This design was run with a modified .lib file in place of the original IHP SG13G2 PDK's. Gate delays, capacitances and power were changed (see the excerpt below), so these are not the results of the original IHP SG13G2. The PDK's .lef, .gds and wire RC files are unchanged.

## config.mk

```make
export PLATFORM = ihp-sg13g2
export DESIGN_NAME = change_dispenser_flat
export DESIGN_NICKNAME = d
export VERILOG_FILES = /design/src/rtl/change_dispenser_if.sv /design/src/rtl/change_dispenser.sv /design/src/flat_wrapper.sv
export SDC_FILE = /design/constraint.sdc
export NUM_CORES = 1
export LEC_CHECK = 0
export ABC_AREA = 1
export BUFFER_PORTS_ARGS = -buffer_cell sg13g2_buf_2
export CORE_AREA = 35 35 98 101
export CTS_CLUSTER_SIZE = 7
export DETAILED_ROUTE_END_ITERATION = 10
export DIE_AREA = 0 0 133 136
export LIB_FILES = /design/modified/sg13g2_stdcell_typ_1p20V_25C.lib
export SKIP_LAST_GASP = 1
export SLEW_MARGIN = 20
export SYNTH_ARGS = -nofsm -noshare
export SYNTH_HDL_FRONTEND = slang
export SYNTH_SLANG_ARGS = --single-unit
```

## constraint.sdc

```tcl
create_clock -name clk -period 2.6 [get_ports clk]
set_clock_uncertainty 0.15 [all_clocks]
set_input_delay 0.52 -clock clk [delete_from_list [all_inputs] [get_ports clk]]
set_output_delay 0.52 -clock clk [all_outputs]
set_load 0.05 [all_outputs]
```

## src/rtl/change_dispenser_if.sv

```systemverilog
// Request, hopper handshake and status signals of the change dispenser.
// The dispenser takes the slave side and its environment takes the master side.
interface change_dispenser_if #(
    parameter int AMT_W = 5
);
    logic             req_valid;
    logic             req_ready;
    logic [AMT_W-1:0] change_amt;
    logic [3:0]       hopper_empty;
    logic             coin_valid;
    logic             coin_ready;
    logic [1:0]       coin_sel;
    logic             done;
    logic             short;
    logic [AMT_W-1:0] remaining;

    modport master (
        output req_valid, change_amt, hopper_empty, coin_ready,
        input  req_ready, coin_valid, coin_sel, done, short, remaining
    );

    modport slave (
        input  req_valid, change_amt, hopper_empty, coin_ready,
        output req_ready, coin_valid, coin_sel, done, short, remaining
    );
endinterface

```

## src/rtl/change_dispenser.sv

```systemverilog
// Pays out a rupee amount with Rs10/Rs5/Rs2/Rs1 coins, largest usable coin first.
// Coins go out over a valid/ready handshake, and a one-cycle done or short pulse ends each request.
module change_dispenser #(
    parameter int AMT_W = 5
) (
    input  logic              clk,
    input  logic              rst,
    change_dispenser_if.slave bus
);

    typedef enum logic [2:0] {
        IDLE   = 3'd0,
        SELECT = 3'd1,
        ISSUE  = 3'd2,
        DONE   = 3'd3,
        FAULT  = 3'd4
    } state_t;

    state_t           state_r;
    state_t           state_s;
    logic [1:0]       coin_sel_r;
    logic [1:0]       coin_sel_s;
    logic [AMT_W-1:0] remaining_r;
    logic [AMT_W-1:0] remaining_s;
    logic [2:0]       pick_s;
    logic             coin_valid_r;
    logic             done_r;
    logic             short_r;
    logic             req_ready_r;

    function automatic logic [AMT_W-1:0] coin_value(input logic [1:0] sel);
        case (sel)
            2'b00:   coin_value = AMT_W'(1);
            2'b01:   coin_value = AMT_W'(2);
            2'b10:   coin_value = AMT_W'(5);
            2'b11:   coin_value = AMT_W'(10);
            default: coin_value = AMT_W'(0);
        endcase
    endfunction

    // Returns {found, sel} for the largest non-empty denomination not exceeding amt.
    // Because the chosen value never exceeds amt, the later subtraction cannot underflow.
    function automatic logic [2:0] pick_coin(input logic [AMT_W-1:0] amt,
                                             input logic [3:0]       empty);
        if (!empty[3] && (coin_value(2'b11) <= amt)) begin
            pick_coin = {1'b1, 2'b11};
        end else if (!empty[2] && (coin_value(2'b10) <= amt)) begin
            pick_coin = {1'b1, 2'b10};
        end else if (!empty[1] && (coin_value(2'b01) <= amt)) begin
            pick_coin = {1'b1, 2'b01};
        end else if (!empty[0] && (coin_value(2'b00) <= amt)) begin
            pick_coin = {1'b1, 2'b00};
        end else begin
            pick_coin = 3'b000;
        end
    endfunction

    // Next-state logic, plus the next values of coin_sel and remaining
    always_comb begin
        state_s     = state_r;
        coin_sel_s  = coin_sel_r;
        remaining_s = remaining_r;
        pick_s      = pick_coin(remaining_r, bus.hopper_empty);
        case (state_r)
            IDLE: begin
                if (bus.req_valid) begin
                    state_s     = SELECT;
                    remaining_s = bus.change_amt;
                end else begin
                    state_s = IDLE;
                end
            end
            SELECT: begin
                if (remaining_r == {AMT_W{1'b0}}) begin
                    state_s = DONE;
                end else if (pick_s[2]) begin
                    state_s    = ISSUE;
                    coin_sel_s = pick_s[1:0];
                end else begin
                    state_s = FAULT;
                end
            end
            ISSUE: begin
                if (bus.coin_ready) begin
                    state_s     = SELECT;
                    remaining_s = remaining_r - coin_value(coin_sel_r);
                end else begin
                    state_s = ISSUE;
                end
            end
            DONE:    state_s = IDLE;
            FAULT:   state_s = IDLE;
            default: state_s = IDLE;
        endcase
    end

    // State register; the outputs are decoded from the next state, so each one comes straight from a flop
    always_ff @(posedge clk or negedge rst) begin
        if (!rst) begin
            state_r      <= IDLE;
            coin_sel_r   <= 2'b00;
            remaining_r  <= {AMT_W{1'b0}};
            coin_valid_r <= 1'b0;
            done_r       <= 1'b0;
            short_r      <= 1'b0;
            req_ready_r  <= 1'b1;
        end else begin
            state_r      <= state_s;
            coin_sel_r   <= coin_sel_s;
            remaining_r  <= remaining_s;
            coin_valid_r <= (state_s == ISSUE);
            done_r       <= (state_s == DONE);
            short_r      <= (state_s == FAULT);
            req_ready_r  <= (state_s == IDLE);
        end
    end

    assign bus.req_ready  = req_ready_r;
    assign bus.coin_valid = coin_valid_r;
    assign bus.coin_sel   = coin_sel_r;
    assign bus.done       = done_r;
    assign bus.short      = short_r;
    assign bus.remaining  = remaining_r;

endmodule

```

## src/flat_wrapper.sv

```systemverilog
// flat-port wrapper written by rule: the top's interface ports become plain ports
module change_dispenser_flat 
#(
    parameter int AMT_W = 5
)
  (clk, rst, bus_req_valid, bus_change_amt, bus_hopper_empty, bus_coin_ready, bus_req_ready, bus_coin_valid, bus_coin_sel, bus_done, bus_short, bus_remaining);
  change_dispenser_if #(.AMT_W(AMT_W)) bus_i ();
  input  logic clk;
  input  logic rst;
  input wire logic [$bits(bus_i.req_valid)-1:0] bus_req_valid;
  input wire logic [$bits(bus_i.change_amt)-1:0] bus_change_amt;
  input wire logic [$bits(bus_i.hopper_empty)-1:0] bus_hopper_empty;
  input wire logic [$bits(bus_i.coin_ready)-1:0] bus_coin_ready;
  output wire logic [$bits(bus_i.req_ready)-1:0] bus_req_ready;
  output wire logic [$bits(bus_i.coin_valid)-1:0] bus_coin_valid;
  output wire logic [$bits(bus_i.coin_sel)-1:0] bus_coin_sel;
  output wire logic [$bits(bus_i.done)-1:0] bus_done;
  output wire logic [$bits(bus_i.short)-1:0] bus_short;
  output wire logic [$bits(bus_i.remaining)-1:0] bus_remaining;
  assign bus_i.req_valid = bus_req_valid;
  assign bus_i.change_amt = bus_change_amt;
  assign bus_i.hopper_empty = bus_hopper_empty;
  assign bus_i.coin_ready = bus_coin_ready;
  assign bus_req_ready = bus_i.req_ready;
  assign bus_coin_valid = bus_i.coin_valid;
  assign bus_coin_sel = bus_i.coin_sel;
  assign bus_done = bus_i.done;
  assign bus_short = bus_i.short;
  assign bus_remaining = bus_i.remaining;
  change_dispenser #(.AMT_W(AMT_W)) u_core (.clk(clk), .rst(rst), .bus(bus_i));
endmodule
```

## ihp-sg13g2_excerpts/config.mk

```make
# From ihp-sg13g2/config.mk (excerpt)
# The design's config.mk overrides what is set with ?=.
export DONT_USE_CELLS += \
sg13g2_lgcp_1 \
sg13g2_sighold \
sg13g2_slgcp_1 \
sg13g2_dfrbp_2
export IO_PLACER_V ?= Metal2
export IO_PLACER_H ?= Metal3
export CORE_MARGIN ?= 17.5
export PLACE_DENSITY ?= 0.65
export MIN_ROUTING_LAYER    ?= Metal2
export MAX_ROUTING_LAYER    ?= Metal5
```

## ihp-sg13g2_excerpts/tech.lef

```lef
# From ihp-sg13g2/lef/sg13g2_tech.lef (excerpt)
LAYER Metal1
  TYPE ROUTING ;
  DIRECTION HORIZONTAL ;
  PITCH 0.42 ;
  WIDTH 0.16 ;
END Metal1
LAYER Metal2
  TYPE ROUTING ;
  DIRECTION VERTICAL ;
  PITCH 0.48 ;
  WIDTH 0.20 ;
END Metal2
LAYER Metal3
  TYPE ROUTING ;
  DIRECTION HORIZONTAL ;
  PITCH 0.42 ;
  WIDTH 0.20 ;
END Metal3
LAYER Metal4
  TYPE ROUTING ;
  DIRECTION VERTICAL ;
  PITCH 0.48 ;
  WIDTH 0.20 ;
END Metal4
LAYER Metal5
  TYPE ROUTING ;
  DIRECTION HORIZONTAL ;
  PITCH 0.42 ;
  WIDTH 0.20 ;
END Metal5
# From ihp-sg13g2/lef/sg13g2_stdcell.lef (excerpt)
SITE CoreSite
  CLASS CORE ;
  SIZE 0.48 BY 3.78 ;
END CoreSite
```

## ihp-sg13g2_excerpts/setRC.tcl

```tcl
# From ihp-sg13g2/setRC.tcl (excerpt)
# Resistance in kohm and capacitance in pF, per um of wire. Final timing uses extracted values instead.
set_layer_rc -layer Metal2 -resistance 2.53519E-03 -capacitance 1.69121E-04
set_layer_rc -layer Metal3 -resistance 1.54329E-03 -capacitance 1.82832E-04
set_layer_rc -layer Metal4 -resistance 6.31424E-04 -capacitance 1.66454E-04
set_layer_rc -layer Metal5 -resistance 6.84051E-04 -capacitance 8.57431E-05
set_wire_rc -signal -resistance 2.07259E-03 -capacitance 1.73072E-04
set_wire_rc -clock -resistance 2.48603E-03 -capacitance 1.44812E-04
```

## ihp-sg13g2_excerpts/modified/cells.lib

```liberty
/* Modified .lib (not the original IHP SG13G2 values) */
/* An excerpt, not the whole library; the values are the modified ones that the flow read. Cells:
   for some kinds of gate, the type with the most instances after synthesis of the first run. It
   also covers part of the worst setup path after synthesis of the first run. Some of that path's
   arcs have their delay table, with only the index points near the path's slews and loads. The
   other tables are samples, cut to their first index points. Other cells, attributes and tables are
   omitted. */
/* /design/modified/sg13g2_stdcell_typ_1p20V_25C.lib (modified) */
library (sg13g2_stdcell_typ_1p20V_25C) {
  delay_model : table_lookup;
  capacitive_load_unit (1,pf);
  leakage_power_unit : "1pW";
  time_unit : "1ns";
  voltage_unit : "1V";
  input_threshold_pct_fall : 50;
  input_threshold_pct_rise : 50;
  nom_voltage : 1.2;
  output_threshold_pct_fall : 50;
  output_threshold_pct_rise : 50;
  slew_lower_threshold_pct_fall : 20;
  slew_lower_threshold_pct_rise : 20;
  slew_upper_threshold_pct_fall : 80;
  slew_upper_threshold_pct_rise : 80;
  power_lut_template (POWER_7x7ds1) {
    variable_1 : input_transition_time;
    variable_2 : total_output_net_capacitance;
  }
  lu_table_template (TIMING_DELAY_7x7ds1) {
    variable_1 : input_net_transition;
    variable_2 : total_output_net_capacitance;
  }
  power_lut_template (passive_POWER_7x1ds1) {
    variable_1 : input_transition_time;
  }
  cell (sg13g2_a21oi_1) {
    area : 9.072;
    cell_leakage_power : 124.78;
    pin (Y) {
      direction : "output";
      function : "!((A1*A2)+B1)";
      timing () {
        related_pin : "A1";
        timing_sense : negative_unate;
        timing_type : combinational;
        cell_rise (TIMING_DELAY_7x7ds1) {
          index_1 ("0.0186, 0.0966, 0.174, 0.3294");
          index_2 ("0.001, 0.0234");
          values ( \
            "0.0431574, 0.164407", \
            "0.066836, 0.194269", \
            "0.0797977, 0.219376", \
            "0.0959017, 0.263653" \
          );
        }
        cell_fall (TIMING_DELAY_7x7ds1) {
          index_1 ("0.0186, 0.0966");
          index_2 ("0.001, 0.0234");
          values ( \
            "0.0363282, 0.123535", \
            "0.063142, 0.162184" \
          );
        }
      }
      internal_power () {
        related_pin : "B1";
        rise_power (POWER_7x7ds1) {
          index_1 ("0.0186, 0.0966, 0.174");
          index_2 ("0.001, 0.0234");
          values ( \
            "0.00359379, 0.00431083", \
            "0.00349853, 0.00391202", \
            "0.00374532, 0.00378934" \
          );
        }
      }
    }
    pin (A1) {
      direction : "input";
      capacitance : 0.0030742;
    }
    pin (A2) {
      direction : "input";
      capacitance : 0.00311048;
    }
    pin (B1) {
      direction : "input";
      capacitance : 0.00293586;
    }
  }
  cell (sg13g2_and2_1) {
    area : 9.072;
    cell_leakage_power : 83.9421;
    pin (X) {
      direction : "output";
      function : "(A*B)";
      timing () {
        related_pin : "A";
        timing_sense : positive_unate;
        timing_type : combinational;
        cell_rise (TIMING_DELAY_7x7ds1) {
          index_1 ("0.0186, 0.0966, 0.174");
          index_2 ("0.001, 0.0234");
          values ( \
            "0.0583418, 0.118872", \
            "0.0866687, 0.148056", \
            "0.105258, 0.167372" \
          );
        }
      }
    }
    pin (A) {
      direction : "input";
      capacitance : 0.00221203;
    }
    pin (B) {
      direction : "input";
      capacitance : 0.00220642;
    }
  }
  cell (sg13g2_dfrbpq_1) {
    area : 48.9888;
    cell_leakage_power : 602.409;
    pin (Q) {
      direction : "output";
      function : "IQ";
      timing () {
        related_pin : "CLK";
        timing_sense : non_unate;
        timing_type : rising_edge;
        cell_rise (TIMING_DELAY_7x7ds1) {
          index_1 ("0.0186, 0.0966");
          index_2 ("0.039, 0.0648");
          values ( \
            "0.296657, 0.377151", \
            "0.33951, 0.419604" \
          );
        }
      }
    }
    pin (CLK) {
      direction : "input";
      capacitance : 0.00290816;
      internal_power () {
        rise_power (passive_POWER_7x1ds1) {
          index_1 ("0.0186, 0.0966");
          values ( \
            "0.0104945, 0.0101275" \
          );
        }
      }
    }
    pin (D) {
      direction : "input";
      capacitance : 0.0014906;
    }
    pin (RESET_B) {
      direction : "input";
      capacitance : 0.00534099;
    }
    ff (IQ,IQN) {
      clear : "RESET_B'";
      clocked_on : "CLK";
      next_state : "D";
    }
  }
  cell (sg13g2_inv_1) {
    area : 5.4432;
    cell_leakage_power : 72.4537;
    pin (Y) {
      direction : "output";
      function : "!(A)";
      timing () {
        related_pin : "A";
        timing_sense : negative_unate;
        timing_type : combinational;
        cell_fall (TIMING_DELAY_7x7ds1) {
          index_1 ("0.0186, 0.0966, 0.174, 0.3294");
          index_2 ("0.001, 0.0234");
          values ( \
            "0.0222699, 0.080806", \
            "0.0444463, 0.131992", \
            "0.0564556, 0.170122", \
            "0.0716443, 0.227181" \
          );
        }
      }
      internal_power () {
        related_pin : "A";
        rise_power (POWER_7x7ds1) {
          index_1 ("0.0186, 0.0966");
          index_2 ("0.001, 0.0234");
          values ( \
            "0.00144245, 0.0018549", \
            "0.00144202, 0.00162531" \
          );
        }
      }
    }
    pin (A) {
      direction : "input";
      capacitance : 0.00326889;
    }
  }
  cell (sg13g2_nand3b_1) {
    area : 12.7008;
    cell_leakage_power : 108.964;
    pin (Y) {
      direction : "output";
      function : "!(!A_N*B*C)";
      timing () {
        related_pin : "A_N";
        timing_sense : positive_unate;
        timing_type : combinational;
        cell_rise (TIMING_DELAY_7x7ds1) {
          index_1 ("0.0186, 0.0966");
          index_2 ("0.001, 0.0234");
          values ( \
            "0.0840091, 0.182835", \
            "0.135171, 0.234965" \
          );
        }
      }
    }
    pin (A_N) {
      direction : "input";
      capacitance : 0.00220033;
    }
    pin (B) {
      direction : "input";
      capacitance : 0.00294336;
    }
    pin (C) {
      direction : "input";
      capacitance : 0.00295994;
    }
  }
  cell (sg13g2_nor2_1) {
    area : 7.2576;
    cell_leakage_power : 76.2896;
    pin (Y) {
      direction : "output";
      function : "!(A+B)";
    }
    pin (A) {
      direction : "input";
      capacitance : 0.00249336;
    }
    pin (B) {
      direction : "input";
      capacitance : 0.00239363;
    }
  }
  cell (sg13g2_nor2b_1) {
    area : 9.072;
    pin (Y) {
      direction : "output";
      function : "!(A+!B_N)";
      timing () {
        related_pin : "A";
        timing_sense : negative_unate;
        timing_type : combinational;
        cell_rise (TIMING_DELAY_7x7ds1) {
          index_1 ("0.0186, 0.0966, 0.174");
          index_2 ("0.001, 0.0234, 0.039");
          values ( \
            "0.035322, 0.168088, 0.258256", \
            "0.0582541, 0.20336, 0.293643", \
            "0.0706163, 0.236802, 0.328509" \
          );
        }
        cell_fall (TIMING_DELAY_7x7ds1) {
          index_1 ("0.0186, 0.0966, 0.174");
          index_2 ("0.001, 0.0234");
          values ( \
            "0.0218649, 0.0737125", \
            "0.0430792, 0.119788", \
            "0.0544813, 0.15415" \
          );
        }
      }
    }
    pin (A) {
      direction : "input";
      capacitance : 0.00239725;
    }
    pin (B_N) {
      direction : "input";
      capacitance : 0.00185806;
    }
  }
  cell (sg13g2_o21ai_1) {
    area : 9.072;
    cell_leakage_power : 92.4472;
    pin (Y) {
      direction : "output";
      function : "!((A1+A2)*B1)";
      timing () {
        related_pin : "A1";
        timing_sense : negative_unate;
        timing_type : combinational;
        cell_rise (TIMING_DELAY_7x7ds1) {
          index_1 ("0.0186, 0.0966, 0.174");
          index_2 ("0.001, 0.0234, 0.039");
          values ( \
            "0.0802098, 0.268352, 0.397181", \
            "0.114418, 0.307238, 0.436406", \
            "0.136661, 0.340518, 0.470159" \
          );
        }
      }
    }
    pin (A1) {
      direction : "input";
      capacitance : 0.0034727;
    }
    pin (A2) {
      direction : "input";
      capacitance : 0.00344082;
    }
    pin (B1) {
      direction : "input";
      capacitance : 0.00330592;
    }
  }
}
```

# results with the modified .lib
== Use of the excerpt's cells after synthesis of the first run ==
{| class="wikitable"
|+ Cells by type
! cell type !! number !! area of all instances (um^2)
|-
| inv_1 || 26 || 141.5
|-
| a21oi_1 || 17 || 154.2
|-
| nor2_1 || 15 || 108.9
|-
| dfrbpq_1 || 13 || 636.9
|-
| nor2b_1 || 6 || 54.4
|-
| nand3b_1 || 2 || 25.4
|-
| o21ai_1 || 2 || 18.1
|-
| and2_1 || 1 || 9.1
|-
| types not in the excerpt (12) || 25 || 277.5
|-
| all cells || 107 || 1426.0
|}

== Worst setup path after synthesis of the first run, arc by arc ==
Ideal clock, no wire load.

* Kind: reg2reg
* Launch clock arrival: 0.0000 ns

{| class="wikitable"
|+ Arc by arc
! cell type !! arc !! edges !! input slew (ns) !! fanout !! load capacitance (pF) !! cell delay (ns) !! arrival at the output (ns)
|-
| dfrbpq_1 || CLK -> Q || rise -> rise || 0.0000 || 5 || 0.0613 || 0.3561 || 0.3561
|-
| inv_1 || A -> Y || rise -> fall || 0.2857 || 5 || 0.0135 || 0.1479 || 0.5040
|-
| a21oi_1 || A1 -> Y || fall -> rise || 0.1083 || 1 || 0.0033 || 0.0822 || 0.5862
|-
| inv_1 || A -> Y || rise -> fall || 0.0807 || 4 || 0.0119 || 0.0796 || 0.6658
|-
| a21oi_1 || A1 -> Y || fall -> rise || 0.0596 || 2 || 0.0058 || 0.0822 || 0.7480
|-
| nor2b_1 || A -> Y || rise -> fall || 0.0763 || 3 || 0.0070 || 0.0563 || 0.8043
|-
| nor2b_1 || A -> Y || fall -> rise || 0.0396 || 1 || 0.0025 || 0.0504 || 0.8547
|-
| nor2b_1 || A -> Y || rise -> fall || 0.0436 || 1 || 0.0023 || 0.0322 || 0.8869
|-
| nor2b_1 || A -> Y || fall -> rise || 0.0281 || 1 || 0.0030 || 0.0504 || 0.9373
|-
| a21oi_1 || A1 -> Y || rise -> fall || 0.0460 || 1 || 0.0023 || 0.0512 || 0.9884
|-
| nor2b_1 || A -> Y || fall -> rise || 0.0364 || 1 || 0.0033 || 0.0546 || 1.0431
|-
| inv_1 || A -> Y || rise -> fall || 0.0498 || 1 || 0.0015 || 0.0327 || 1.0758
|}

* Data arrival time: 1.0758 ns
* Data required time: 2.3182 ns
* Slack: 1.2424 ns

# results with the modified .lib
==> summary.md, run 1 <==
Among all cell types in the netlist, the one instantiated most often is sg13g2_inv_1. The detailed router finished its first iteration with 19 violations. The placed instances occupy a cell area of 1650 um^2. The top cell type by area accounts for 44.7% of the synthesized area. The worst slew margin relative to its limit was 86.8%. Counting distinct cell types in the post-synthesis netlist gives 20. The clock drives 13 sinks. The length of routed Metal3 wiring was 1.50 mm; the post-layout total power was 1.01 mW. For this run, the leading register cell type out of synthesis is sg13g2_dfrbpq_1. Across the VDD grid, the largest voltage drop is 3960 uV. After synthesis, flip-flops and latches occupy 44.7% of the total area. After synthesis, the most frequently instantiated cells are sg13g2_inv_1 (26), sg13g2_a21oi_1 (17), sg13g2_nor2_1 (15). After floorplanning, the core was divided into 16 placement rows.

The number of max-fanout violations in the final report is 0, and the total negative slack for setup checks is 0 ns. Counting every net in the synthesized netlist gives 120. The detailed router put a total of 1.60 mm of wire on Metal2.

The critical path's largest stage delay is 0.33 ns. The number of failing setup endpoints in the final timing report came out at 0. STA classifies the critical path startpoint as a register. Routability-driven placement finished with a final weighted congestion of 0.495. The global router's overall resource usage was 2.32%. TritonCTS built the clock tree. The required time at the endpoint of the critical path was 1.93 ns; the post-synth design cell area was 1430 um^2. The tools report the insertion delay of the later-clocked pin in the worst-skew pair as 0.26 ns.

The data arrival time of the worst path is 0.88 ns, and the maximum number of pins on one net before global-route repair is 9. The die covers 18,100 um^2. After routing the design area is 1690 um^2.

At the pin with the least slew margin, the transition time is 0.330 ns. The highest attainable clock frequency was 644 MHz; the via count normalized by instance count was 5.38. Across the run, the number of max-cap violations was 0. The number of hold violations in the final report is 0. After synthesis, the cell types taking the most area are sg13g2_dfrbpq_1 (45%), sg13g2_a21oi_1 (11%), sg13g2_inv_1 (9.9%). The post-detailed-placement half-perimeter wirelength was 2.73 mm; the average routed wire per standard cell was 23.1 um. The tightest hold path in the finished design has a slack of 0.253 ns. The yosys synthesis warning count came out at 1. The count of nets left with antenna violations once routing finished came out at 0. The filler cells instantiated in the layout total 248. In this run, post-CTS hold repair placed 0 buffers. Kind of cell with the highest combined delay on the critical path: flip-flops. The run finished with clean final reports.

The nature of the critical path endpoint is an output port. The number of standard cells after synthesis was 107. Along the worst path, the maximum fanout reaches 7. In this run the vertical extent of the chip is 136 um. Buffers inserted during post-CTS setup optimization: 0.

Measured in cells, the most critical reg-to-reg path has a length of 9. The repair_antennas step left the layout with diodes totalling 0. The count of buffer and inverter cells on the critical path is 1. Once the clock tree was built, the resizer swapped 0 gates to a different size. Cell type of the slowest stage on the worst timing path: sg13g2_dfrbpq_1. The synthesis-to-layout area growth works out to 18.6%. Setup repair after global routing left no endpoint under its margin. The ratio of cells with drive above 1 in the final layout is 28.7%.

For the detailed-routing iteration count for the pre-antenna-repair pass, the log shows 4. In this run the worst hold path is classified as register to register. In the routed design, unresolved DRC markers number 0. The worst hold path passes through 2 cells. For this design the static power due to leakage is 140 nW. The flop and latch count out of synthesis came out at 13. I/O pin count: 24. Power density over cell area: 596 nW/um^2.

The dominant cell type by area after synthesis was sg13g2_dfrbpq_1. For the final number of max-transition violations, the log shows 0. For the finished layout, the period the worst path requires is 1.55 ns. The total number of H-tree levels was 1. For the CTS buffer count, the log shows 3. Across the placement rows, the number of tap cells is 0. A synthesized cell averages 13.3 um^2.

The number of antenna violations at the first check in global routing was 0; the via count of the first global-routing pass was 723. During placement, the flow inserted port buffers numbering 23. The first global-routing pass estimated 4.58 mm of wire. Global routing finished with a remaining overflow of 0. The final critical path takes up 59.7% of the cycle. The critical path goes through buf_2. The net count of the finished layout is 150.

The region available for standard cell placement spans 3800 um^2. The logic depth of the worst path, buffers included works out to 1. The CTS root buffer is sg13g2_buf_2.

The amount of wire on Metal4 after detailed routing was 51 um. The detailed-route via count was 732; the register clock-pin slew on the reported worst setup and hold paths was 0.11 ns. The tools report the post-place setup slack as 1.09 ns. For the post-detailed-routing wire length, the log shows 3.15 mm. The setup path with the least slack is of type register to output port. The longest clock path from root to sink contains 2 buffers.

Across all setup checks in the final design, the least slack found is 1.05 ns. For this configuration, the core starts out at a cell density of 37.5%. The width of the chip came out at 133 um.
==> stage by stage <==
step	util, %	instances
after floorplan	-	107
after global placement	43.4	132
after detailed placement	43.4	132
after CTS	44.5	136
after global routing	44.5	136
final	44.5	136
==> final cells by class <==
type	count	area, um^2	share of cell area [%]
sequential	13	637	37.7
multi-input combinational	66	630	37.2
timing repair buffer	25	223	13.2
inverter	28	160	9.44
clock buffer	4	41.7	2.47
==> worst paths after layout <==
check,end,slack (ns),startpoint
worst min register to register,u_core.bus.coin_sel[1],0.25,u_core.bus.coin_sel[1]
min in group asynchronous,u_core.bus.remaining[3],0.40,rst
worst min-delay path,u_core.bus.coin_sel[1],0.25,u_core.bus.coin_sel[1]
worst max register to register,u_core.state_r[1],1.23,u_core.bus.remaining[4]
worst max-delay path,bus_remaining[0],1.05,u_core.bus.remaining[0]
max in group asynchronous,u_core.state_r[1],1.44,rst
==> sequential cells by signal, indices dropped and copies added (netlist names) <==
name and count:
u_core.bus.remaining 5, u_core.bus.coin_valid 1, u_core.state_r 2, u_core.bus.done 1, u_core.bus.short 1, u_core.bus.coin_sel 2, u_core.bus.req_ready 1
==> worst register-to-register path, stage by stage, from the launching register on <==
cell and delay (ns):
sg13g2_dfrbpq_1 0.29, sg13g2_nor3_2 0.14, sg13g2_nand2_2 0.14, sg13g2_a21o_1 0.14
sg13g2_nor3_2 0.11, sg13g2_nor2_2 0.08, sg13g2_nor2_2 0.09, sg13g2_inv_2 0.05
sg13g2_nor2_2 0.04, sg13g2_inv_1 0.03
==> per-layer routing <==
layer	part of all wire [%]	global-route usage, %	vias to the layer above
Metal5	0	0	-
Metal4	1.6	0	0
Metal2	51	5.07	312
Metal3	48	4.30	15
Metal1	-	-	405
==> layout by cell type, fill, tap and decap left out, drive strengths merged <==
| master | instances |
|---|---|
| nor2 | 19 |
| nor4 | 1 |
| nor3 | 9 |
| nor2b | 6 |
| dfrbpq | 13 |
| o21ai | 2 |
| a22oi | 3 |
| and2 | 1 |
| a21oi | 18 |
| buf | 29 |
| nand2 | 3 |
| a21o | 1 |
| nand2b | 1 |
| nand3b | 2 |
| inv | 28 |
==> where the power goes <==
group / switching (mW) / internal [mW] / total [mW]
combinational: 0.315 / 0.201 / 0.516
clock: 0.0392 / 0.0397 / 0.0790
sequential: 0.0515 / 0.362 / 0.413
==> cell families (layout without fill, tap and decap cells) <==
logic type | count (synthesis) | after routing | synth area share, %
simple gates | 42 | 42 | 27.9
buf+inv | 28 | 57 | 11.2
compound gates | 24 | 24 | 16.3
flops | 13 | 13 | 44.7
(Power assumes the default switching activity.)
==> inputs of run 2 (changes only) <==
==> constraint.sdc (replaced) <==
create_clock -name clk -period 1.6 [get_ports clk]
set_clock_uncertainty 0.15 [all_clocks]
set_input_delay 0.32 -clock clk [delete_from_list [all_inputs] [get_ports clk]]
set_output_delay 0.32 -clock clk [all_outputs]
set_load 0.05 [all_outputs]
# results with the modified .lib
==> run 2 against run 1 <==
  * Final area up 0.11%
  * Largest power group unchanged
  * Clock power is 73% higher
  * Die area did not move
  * Sequential power up 62%
  * Critical endpoint is now u_core.bus.remaining[4]
  * Flip-flop and latch count did not move
  * Non-clock buffer count unchanged
  * Setup slack worse by 0.82 ns
  * First-iteration DRC count decreased by 26%
==> summary.md, run 2 (synthesis results as in run 1) <==
The worst hold endpoint is u_core.bus.remaining[2] (was u_core.bus.coin_sel[1]). For the maximum number of pins on one net before global-route repair, the log shows 9 (unchanged). The tools report the post-layout total power as 1.64 mW (was 1.01 mW). The cell type of the slowest stage on the worst timing path was sg13g2_dfrbpq_1 (unchanged). The flow ran to the end, and the final reports show no timing, DRC or antenna violations.

The run gives 2 (unchanged) as the clock tree buffer depth. The number of antenna violations at the first check in global routing was 0 (unchanged); the final number of max-transition violations was 0 (unchanged). The buffers inserted during post-CTS setup optimization came out at 0 (unchanged).

The final cycle utilization of the critical path is 85.8%, and the sequential fraction of design power is 40.9% (was 41.0%). The logs give 14 (was 19) for the initial detailed-routing violation count and 978 uW (was 602 uW) for the total internal power. The routability congestion estimate was 0.496 (was 0.495). The CTS root buffer is sg13g2_buf_2 (unchanged).

The combinational share of power is 50.8% (was 51.2%), and the global-route wire length before repair is 4.77 mm (was 4.58 mm). The tools report the insertion delay of the later-clocked pin in the worst-skew pair as 0.27 ns (was 0.26 ns). TritonCTS built the clock tree.

Commonest non-fill, non-tap cells in the layout: sg13g2_buf_2 (27), sg13g2_inv_1 (26), sg13g2_a21oi_1 (17) (was sg13g2_inv_1 (26), sg13g2_buf_2 (26), sg13g2_a21oi_1 (17)). The average routed wire per standard cell is 23.8 um (was 23.1 um), and the register clock-pin slew on the reported worst setup and hold paths is 0.13 ns (was 0.11 ns). Length of routed Metal3 wiring: 1.48 mm (was 1.50 mm).

The detailed-routing iteration count for the pre-antenna-repair pass was 4 (unchanged); the via count normalized by instance count was 5.18 (was 5.38). The tools report the start of the worst register-to-register path as u_core.state_r[1] (was u_core.bus.remaining[4]). Origin of the worst min-delay path: bus_change_amt[2] (was u_core.bus.coin_sel[1]).

The overall die height works out to 136 um (unchanged). The total negative slack for setup checks was 0 ns (unchanged); the count of cells along the worst hold path was 3 (was 2). The area of the placeable core was 3800 um^2 (unchanged); the total clock sinks was 13 (unchanged). The flip-flop count of the largest register after layout was 5 (unchanged); the total net switching power was 664 uW (was 406 uW). Setup slack of the worst register-to-register path: 0.23 ns (was 1.23 ns). Crit-path cells: inv_4, nor3_2, inv_1, buf_1, a21oi_1, inv_1, a21oi_1, nor2b_1, inv_1 (was buf_2). Tap cell count: 0 (unchanged). Power density over cell area: 970 nW/um^2 (was 596 nW/um^2). The logs give 2.42% (was 2.32%) for the global router's overall resource usage and 0.261 ns (was 1.09 ns) for the post-place setup slack. The worst path needs 1.37 ns of the cycle, external delays included. Slew of the pin with the lowest slew margin: 0.271 ns (was 0.330 ns). The total number of H-tree levels was 1 (unchanged); the largest vdd supply drop was 6360 uV (was 3960 uV). For this run, the top clock speed supported by timing is 728 MHz.

The net total in the final layout is 150 (unchanged), and the starting utilization of the core area is 37.5% (unchanged). The cell seen most often among critical-path stages is sg13g2_inv_1. The number of max-fanout violations in the final report was 0 (unchanged). Leaving out fill and tap cells, the most frequent cell in the layout is sg13g2_buf_2. The run gives 16 (unchanged) as the row count. The final core utilization was 44.5% (about the same).

Required time at the endpoint of the critical path: 1.60 ns (was 1.93 ns). The run gives 0 (unchanged) as the hold buffer count at cts. The logs give 0.118 ns (was 0.253 ns) for the post-route worst hold slack and 135 nW (was 140 nW) for the leakage component of the power. The logs give 0 (unchanged) for the remaining antenna violation count and 89.2% (was 86.8%) for the worst slew margin relative to its limit. The post-cts gate resize count is 0 (unchanged). The width of the chip works out to 133 um (unchanged). The classification of the worst setup path was register to register (was register to output port). The critical path's largest stage delay works out to 0.28 ns (was 0.33 ns). The area of the die is 18,100 um^2 (unchanged).

The count of buffer and inverter cells on the critical path came out at 5 (was 1). The detailed-route via count is 705 (was 732). Setup repair after global routing left no endpoint under its margin. The maximum fanout along the worst path came out at 6 (was 7).

The number of maximum-capacitance violations was 0 (unchanged). The number of port buffers is 23 (unchanged), and the amount of wire on Metal4 after detailed routing is 47 um (was 51 um). The synthesis-to-layout area growth is 18.7% (was 18.6%).

Kind of cell with the highest combined delay on the critical path: buffers and inverters (was flip-flops). The number of failing setup endpoints in the final timing report is 0 (unchanged), and the data arrival time of the worst path is 1.37 ns (was 0.88 ns). The run gives 0 (unchanged) as the total global routing overflow.

The worst hold path class was primary input to register (was register to register). The CTS buffer count was 3 (unchanged); the number of remaining DRC errors was 0 (unchanged). The wire length the detailed router placed on Metal2 is 1.70 mm (was 1.60 mm), and the fraction of power spent switching nets is 40.4% (was 40.3%). The run gives 0.227 ns (was 1.05 ns) as the worst-case setup margin in the final layout.

The run gives 8.3% (was 7.8%) as the proportion of power drawn by the clock network. The total inserted antenna cells was 0 (unchanged). The run gives 24 (unchanged) as the I/O pin count. The kind of launch point of the worst setup path is a register (unchanged). The tools report the post-detailed-routing wire length as 3.23 mm (was 3.15 mm). The tools report the via count of the first global-routing pass as 753 (was 723). Nature of the critical path endpoint: a register (was an output port).

The ratio of cells with drive above 1 in the final layout works out to 29.4% (was 28.7%). The number of hold violations in the final report is 0 (unchanged). The post-detailed-placement half-perimeter wirelength was 2.70 mm (was 2.73 mm). The tools report the reg-to-reg endpoint as u_core.bus.remaining[4] (was u_core.state_r[1]).

The run gives 267 (was 248) as the filler cell count. The number of cells traversed by the worst register-to-register path came out at 9 (unchanged).
[run 2: cell types whose count changed in the layout (fill, tap and decap cells not counted)]
cell,before,now
sg13g2_buf_1,2,1
sg13g2_buf_2,26,27
[run 2: power groups by stage]
stage          combinational (mW)  clock [mW]  sequential (mW)
2_1_floorplan               0.485           0            0.820
3_3_place_gp                0.831           0            0.687
3_5_place_dp                0.840           0            0.687
4_1_cts                     0.846       0.142            0.673
5_1_grt                     0.913       0.152            0.686
6_report                    0.834       0.137            0.671
[run 2: worst max-delay path by stage]
stage,start,to,slack (ns),depth (start not counted)
6_report,u_core.state_r[1],u_core.bus.remaining[4],0.23,9
5_1_grt,u_core.bus.coin_sel[0],u_core.bus.remaining[4],0.10,11
4_1_cts,u_core.bus.remaining[0],bus_remaining[0],0.21,1
3_5_place_dp,u_core.bus.remaining[4],u_core.state_r[1],0.26,10
3_3_place_gp,u_core.bus.coin_sel[0],u_core.bus.remaining[4],0.28,11
2_1_floorplan,u_core.bus.coin_sel[0],u_core.bus.remaining[4],0.24,11
[run 2: stage by stage]
stage	std cells	cell area [um^2]
final	136	1690
after global routing	136	1690
after CTS	136	1690
after detailed placement	132	1650
after global placement	132	1650
after floorplan	107	1430
[run 2: layer usage]
layer   global-route usage [%]  part of all wire (%)  vias to the layer above
Metal5                       0                     0                        -
Metal1                       -                     -                      404
Metal3                    4.22                    46                        9
Metal4                       0                   1.5                        0
Metal2                    5.63                    53                      292
[run 2: final cells by class]
type	instances	area, um^2	share of cell area (%)
sequential	13	637	37.6
clock buffer	4	41.7	2.47
multi-input combinational	66	630	37.2
timing repair buffer	25	225	13.3
inverter	28	160	9.43
[run 2: worst reg2reg max path, stage delays in order (launching register included)]
cell	delay, ns
sg13g2_dfrbpq_1	0.28
sg13g2_inv_4	0.04
sg13g2_nor3_2	0.14
sg13g2_inv_1	0.16
sg13g2_buf_1	0.21
sg13g2_a21oi_1	0.10
sg13g2_inv_1	0.04
sg13g2_a21oi_1	0.06
sg13g2_nor2b_1	0.04
sg13g2_inv_1	0.03
